$ cat src/rtl/regfile_read_arbiter.sv
// Round-robin arbiter that shares one register-file read port among NUM_REQ requesters
// and returns the read data to the granted requester with a fixed two-cycle latency.
module regfile_read_arbiter #(
  parameter int NUM_REQ     = 4,
  parameter int DATA_WIDTH  = 64,
  parameter bit ZERO_REG_EN = 1'b1
) (
  input  logic                          clk,
  input  logic                          reset,
  input  logic [NUM_REQ-1:0]            req,
  input  logic [NUM_REQ-1:0][4:0]       req_addr,
  input  logic                          stall,
  output logic [NUM_REQ-1:0]            gnt,
  output logic [4:0]                    ReadRegister,
  input  logic [DATA_WIDTH-1:0]         OutputData,
  output logic [NUM_REQ-1:0]            rd_valid,
  output logic [DATA_WIDTH-1:0]         rd_data
);

  localparam int PTR_W = (NUM_REQ > 1) ? $clog2(NUM_REQ) : 1;

  logic [PTR_W-1:0]      ptr_q;
  logic                  win_vld_p0;
  logic [PTR_W-1:0]      win_id_p0;
  logic [NUM_REQ-1:0]    gnt_p0;
  logic                  vld_p1_q;
  logic [PTR_W-1:0]      id_p1_q;
  logic [4:0]            raddr_p1_q;
  logic [NUM_REQ-1:0]    rd_valid_p2_q;
  logic [DATA_WIDTH-1:0] rd_data_p2_q;

  // (base + offset) mod NUM_REQ, for offset < NUM_REQ
  function automatic logic [PTR_W-1:0] wrap_idx(input logic [PTR_W-1:0] base, input int offset);
    logic [PTR_W:0] sum;
    sum = {1'b0, base} + (PTR_W+1)'(offset);
    if (sum >= (PTR_W+1)'(NUM_REQ))
      sum = sum - (PTR_W+1)'(NUM_REQ);
    return sum[PTR_W-1:0];
  endfunction

  function automatic logic [DATA_WIDTH-1:0] zero_reg_mask(input logic [4:0] raddr,
                                                          input logic [DATA_WIDTH-1:0] data);
    if (ZERO_REG_EN && (raddr == 5'd31))
      return '0;
    return data;
  endfunction

  // Stage 0: combinational round-robin search starting at ptr
  always_comb begin
    win_vld_p0 = 1'b0;
    win_id_p0  = '0;
    gnt_p0     = '0;
    if (reset && !stall) begin
      for (int k = 0; k < NUM_REQ; k++) begin
        if (!win_vld_p0 && req[wrap_idx(ptr_q, k)]) begin
          win_vld_p0 = 1'b1;
          win_id_p0  = wrap_idx(ptr_q, k);
        end
      end
    end
    if (win_vld_p0)
      gnt_p0[win_id_p0] = 1'b1;
  end

  always_ff @(posedge clk) begin
    if (!reset)
      ptr_q <= '0;
    else if (win_vld_p0)
      ptr_q <= wrap_idx(win_id_p0, 1);
  end

  // Stage 1: drive the read-register select from the winner
  always_ff @(posedge clk) begin
    if (!reset) begin
      vld_p1_q   <= 1'b0;
      id_p1_q    <= '0;
      raddr_p1_q <= 5'd31;
    end else begin
      vld_p1_q <= win_vld_p0;
      if (win_vld_p0) begin
        id_p1_q    <= win_id_p0;
        raddr_p1_q <= req_addr[win_id_p0];
      end
    end
  end

  // Stage 2: capture mux output and return it to the requester
  always_ff @(posedge clk) begin
    if (!reset) begin
      rd_valid_p2_q <= '0;
      rd_data_p2_q  <= '0;
    end else if (vld_p1_q) begin
      rd_valid_p2_q <= NUM_REQ'(1) << id_p1_q;
      rd_data_p2_q  <= zero_reg_mask(raddr_p1_q, OutputData);
    end else begin
      rd_valid_p2_q <= '0;
    end
  end

  assign gnt          = gnt_p0;
  assign ReadRegister = raddr_p1_q;
  assign rd_valid     = rd_valid_p2_q;
  assign rd_data      = rd_data_p2_q;

endmodule

$ cat config.mk
export PLATFORM = ihp-sg13g2
export DESIGN_NAME = regfile_read_arbiter
export DESIGN_NICKNAME = d
export VERILOG_FILES = /design/src/rtl/regfile_read_arbiter.sv
export SDC_FILE = /design/constraint.sdc
export NUM_CORES = 1
export LEC_CHECK = 0
export BUFFER_PORTS_ARGS = -buffer_cell sg13g2_buf_2
export CAP_MARGIN = 20
export CORE_MARGIN = 22
export CORE_UTILIZATION = 52
export CTS_BUF_LIST = sg13g2_buf_8 sg13g2_buf_16
export DETAILED_ROUTE_END_ITERATION = 8
export HOLD_SLACK_MARGIN = 0.06
export PLACE_DENSITY = 0.87
export SLEW_MARGIN = 20
export SYNTH_ARGS = -nofsm -noshare
export SYNTH_HDL_FRONTEND = slang
export SYNTH_SLANG_ARGS = --single-unit
$ cat constraint.sdc
create_clock -name clk -period 2.31 [get_ports clk]
set_input_delay 0 -clock clk [delete_from_list [all_inputs] [get_ports clk]]
set_output_delay 0 -clock clk [all_outputs]
set_load 0.02 [all_outputs]
* Word-level counts from Yosys, hierarchy flattened
Index checks and enable logic that the tools add are counted.
** Storage, ports and cells
- ROM bits :: 0
- Memory bits (writable) :: 0
- Word-level logic and storage cells :: 78
- Bits in registers :: 78
- Latch bits :: 0
- Memories kept :: 0
- Output and inout port bits :: 77
** Cells by class
- $lt $le $gt $ge :: 11
- Bitwise gates (word level) :: 0
- Add/subtract/negate cells :: 9
- Eq/ne operators :: 1
- Divide/modulo/power cells :: 0
- $mul :: 0
- Muxes and demuxes :: 40
- Shifts and indexed selects :: 1
- Reductions and logical operators :: 10
** Operator list (number)
- 64-bit two-way mux :: 2
- 2-bit two-way mux :: 14
- 1-bit two-way mux :: 16
- 2-bit by 3-bit less-than comparator with 1-bit output, second input constant :: 5
- 3-bit greater-or-equal comparator, second input constant :: 4
- 5-bit binary-select mux with 2-bit select :: 1
- 2-bit by 1-bit subtractor with 2-bit output, second input constant :: 5
- 1-bit binary-select mux with 2-bit select :: 4
- 2-bit by 1-bit adder with 3-bit output, second input constant :: 2
- 2-bit by 2-bit adder with 3-bit output, second input constant :: 2
- 5-bit equality test, second input constant :: 1
- 1-bit logical AND :: 5
- 5-bit two-way mux :: 1
- 1-bit logical NOT :: 4
- 4-bit two-way mux :: 1
- 1-bit by 2-bit left shift with 4-bit output, first input constant :: 1
- 2-bit by 3-bit greater-or-equal comparator with 1-bit output, second input constant :: 1
- 1-bit demux with 2-bit select :: 1
- 2-bit by 1-bit greater-or-equal comparator with 1-bit output, second input constant :: 1
- 2-bit AND reduction :: 1

* Logic depth before layout (Yosys ltp)
- Depth after elaboration :: 24
- Mapped depth :: 7

* Least setup slack after synthesis
OpenSTA, ideal clock, no wires.
- Path type :: reg2reg
- From :: register raddr_p1_q[4], in the netlist ReadRegister[4]
- To :: register rd_data_p2_q[0], in the netlist rd_data[0]
- Cell stages (with the launch flop) :: 8
- Path slack :: 1.331 ns
- Arrival time :: 0.855 ns
- Library setup time :: 0.124 ns
- Required time :: 2.186 ns
- Cells stage by stage :: dfrbpq_1 -> inv_1 -> nor4_1 -> a21oi_1 -> buf_2 -> buf_2 -> a22oi_1 -> nor2_1
** On the way
- Longest elaborated chain between the ends :: 5
** Ends and longest elaborated chain
- from (decl) :: line 28 : logic [4:0] raddr_p1_q;
- from (signal assigned) :: line 82 : raddr_p1_q <= req_addr[win_id_p0];
- 5-bit equality test :: line 43 : if (ZERO_REG_EN && (raddr == 5'd31))
- 1-bit two-way mux :: line 43
- 1-bit two-way mux :: line 92 : end else if (vld_p1_q) begin
- 1-bit two-way mux :: line 89 : if (!reset) begin
- 64-bit two-way mux :: line 45 : return data;
- to (signal assigned) :: line 94 : rd_data_p2_q <= zero_reg_mask(raddr_p1_q, OutputData);
- to (decl) :: line 30 : logic [DATA_WIDTH-1:0] rd_data_p2_q;
No other way between the ends. The select of a mux whose other input is x is not followed.
A chain may end at the register's enable or synchronous reset.

* Worst setup path in the final report
- From :: register ptr_q[1]
- To :: register raddr_p1_q[2], in the netlist ReadRegister[2]
** On the way
- Longest elaborated chain between the ends :: 21
- Elaborated cells between the ends (all ways) :: 48
- Classes of those cells :: add/sub (7); order compare (4); mux (31); reduce/logical (6)
** Ends and longest elaborated chain
- from (decl) :: line 22 : logic [PTR_W-1:0] ptr_q;
- from (signal assigned) :: line 69 : ptr_q <= wrap_idx(win_id_p0, 1);
- 2-bit by 3-bit greater-or-equal comparator with 1-bit output / 2-bit by 1-bit subtractor with 2-bit output (equally long branches) :: line 36, 37
- 2-bit two-way mux :: line 36 : if (sum >= (PTR_W+1)'(NUM_REQ))
- 2-bit two-way mux :: line 53 : if (reset && !stall) begin
- 1-bit binary-select mux with 2-bit select :: line 55 : if (!win_vld_p0 && req[wrap_idx(ptr_q, k)]) begin
- 1-bit two-way mux (not written as such) :: line 55
- 1-bit two-way mux :: line 55
- 1-bit two-way mux :: line 53
- 1-bit logical NOT :: line 55
- [... 5 more ...]
- 1-bit two-way mux :: line 55
- 1-bit two-way mux :: line 53
- 1-bit logical NOT :: line 55
- 1-bit logical AND :: line 55
- 2-bit two-way mux :: line 55
- 2-bit two-way mux :: line 53
- 5-bit binary-select mux with 2-bit select :: line 82
- 5-bit two-way mux (not written as such) :: line 82
Several ways; a longest one is shown, not always the timed one. The select of a mux whose other input is x is not followed.

==> reports/qor.yml <==
clock_latency_ns: 0.29
drv_slew: 0
muxShareOfSynthArea: 0
r2r_start: "ptr_q[1]"
start_util: 0.528
area_growth_syn_to_layout_pct: 65.2
die_w_um: 155
dp_slack_ns: 0.963
synth_comb_area_leader: "compound AO/OA/AOI/OAI gates"
tap-cell-count: 0
rsz0062_at_grt: "no"
fin_crit_sh: 0.910
skew_ns: 0.00265
max_slew_margin: 0.854
gp_congestion: 0.584
drc_errors: 0
crit_end: "ReadRegister[2]"
synth_xor_area_frac: 0
yosys.area.top_type: "dfrbpq_1"
htreeDepth: 4
dr.pass1.iters: 5
grt_pass1_vias: 4223
reg2reg_slack_ns: 0.21
drv_fanout: 1
grt_usage: 0.133
antenna_found_initial: 0
cts_resized: 0
crit_arrival_ns: 2.27
path_max_fanout: 8
dp.cells: 611
cp-end-kind: "flop"
design_area_um2: 10600
synthCells: 358
synth_area_leaders: "dfrbpq_1, a22oi_1, nor2_1"
grt_max_degree: 17
reg2reg_depth: 9
path_cells: "buf_1 -> or4_1 -> buf_1 -> buf_1 -> and3_1 -> o21ai_1 -> dlygate4sd3_1 -> nand3_1 -> dlygate4sd3_1"
drtAntennaViolNets: 0
yosys.area_share.simple: 0.165
worst_pin_slew_ns: 0.367
setup_viol: 0
final_nets: 804
cpMaxStageDelayCell: "dlygate4sd3_1"
worstSetupPathType: "flop to flop"
synth_area_um2: 6410
final_hold_viol_count: 0
failed_checks: "fanout limit"
die_h_um: 155
finalPower_mw: 3.89
clock.fmax_mhz: 476
grt_pass1_wl_mm: 34.1
synth_flop_cell: "dfrbpq_1"
tns_ns: 0
worstReg2RegEnd: "ReadRegister[2]"
startpoint: "ptr_q[1]"
clk_pin_slew_ns: 0.03
postSynthAreaPerCell_um2: 17.9
ys_seq_area_frac: 0.596
post_drt_wl_per_cell_um: 33.1
port_buffers: 167
drt_iter0_markers: 493
cts_buffers: 17
core_um2: 12200
power_leakage_nw: 218
powerDensity_nw_per_um2: 367
clockBufferDepth: 2
dpl.hpwl_mm: 14.1
max_stage_delay_ns: 0.40
num_rows: 29
vias_per_cell: 6.19
ys_types: 30
clock-sinks: 78
cts_tree: "done"
setup_slack_ns: 0.208
die_area_um2: 24000
synth-seq-cells: 78
crit_path_start_kind: "flop"
drt-total-wl_mm: 23.6
yosys_warnings: 1
hold_class: "input pin to flop"
num_io_pins: 168
yosysTopAreaCellShare: 0.596
n_antenna_cell: 0
status: "finished, violations left"
synth-compound-area-share: 0.174
crit_required_ns: 2.48
placed_area_um2: 8480
period_needed_ns: 2.10
drive_gt1_frac: 0.271
irDropWorstVdd_mv: 6.19
root_buffer: "buf_8"
final_cells: 713
timing.hold.ws_ns: 0.206
grt_overflow: 0
via_count: 4410
critPathMostFrequentCell: "buf_1"
post-route-util: 0.872
timing.max_cap.violations: 0
## cells in the mapped netlist (3+ instances only)
cell type and n:
buf_8 3, nand3_1 6, and3_1 8, buf_2 10, nor3_1 3, buf_1 14, nor2b_1 4, a221oi_1 7
nor2_1 72, nand4_1 3, a22oi_1 71, nand2b_1 3, a21oi_1 11, and2_1 4, dfrbpq_1 78, nor4_1 3
nand2_1 9, inv_1 22, o21ai_1 14
## routing by layer
layer	track usage	vias up	wire length [µm]
Metal5	0.00134	-	114
Metal4	0.0239	11	2190
Metal3	0.171	296	8830
Metal2	0.361	2130	12500
Metal1	-	1973	-
## timing repair
item	CTS	global route
hold buffers	83	0
setup buffers	0	0
endpoints found under the hold margin	77	0
## registers in the layout (all words and copies together) (netlist names)
register      cells
ReadRegister      5
id_p1_q           2
ptr_q             2
rd_data          64
rd_valid          4
vld_p1_q          1
## cells in the final DEF (no fill, tap or decap), drive strengths merged, types with 6 or more instances in the layout
master / instances
buf: 221
dlygate4sd3: 83
dfrbpq: 78
tiehi: 78
nor2: 72
a22oi: 71
inv: 25
o21ai: 14
a21oi: 12
nand2: 11
and3: 8
a221oi: 7
nand3: 6
nor2b: 6
## report_power, final
group | internal (mW) | switching, mW
sequential | 1.91 | 0.0323
combinational | 0.216 | 0.248
clock | 1.04 | 0.450
## final cells by class
class / instances / area [µm²]
clock buffer: 17 / 749
clock inverter: 2 / 10.9
fill: 318 / 1560
inverter: 23 / 131
multi-input combinational: 228 / 2180
sequential: 78 / 3820
tie: 78 / 566
timing repair buffer: 287 / 3140
## worst max-delay path, delay by kind of cell, from the launching register on
family	cells	cell delay, ns
compound gates	1	0.10
buf+inv	5	1.20
flops	1	0.22
simple gates	3	0.45
## how the worst min path moves through the flow
stage,startpoint,endpoint,slack [ns],cells past startpoint
finish,req[2],vld_p1_q,0.21,4
global route,req[3],ptr_q[1],0.23,5
CTS,req[2],vld_p1_q,0.18,4
detailed placement,OutputData[60],rd_data[60],0.19,3
global placement,OutputData[59],rd_data[59],0.19,3
floorplan,reset,rd_valid[0],0.10,2
## kinds of logic after synthesis
group,count (synthesis)
compound gates,104
buf+inv,51
flops,78
other cells,1
simple gates,124
(Power assumes the default switching activity.)
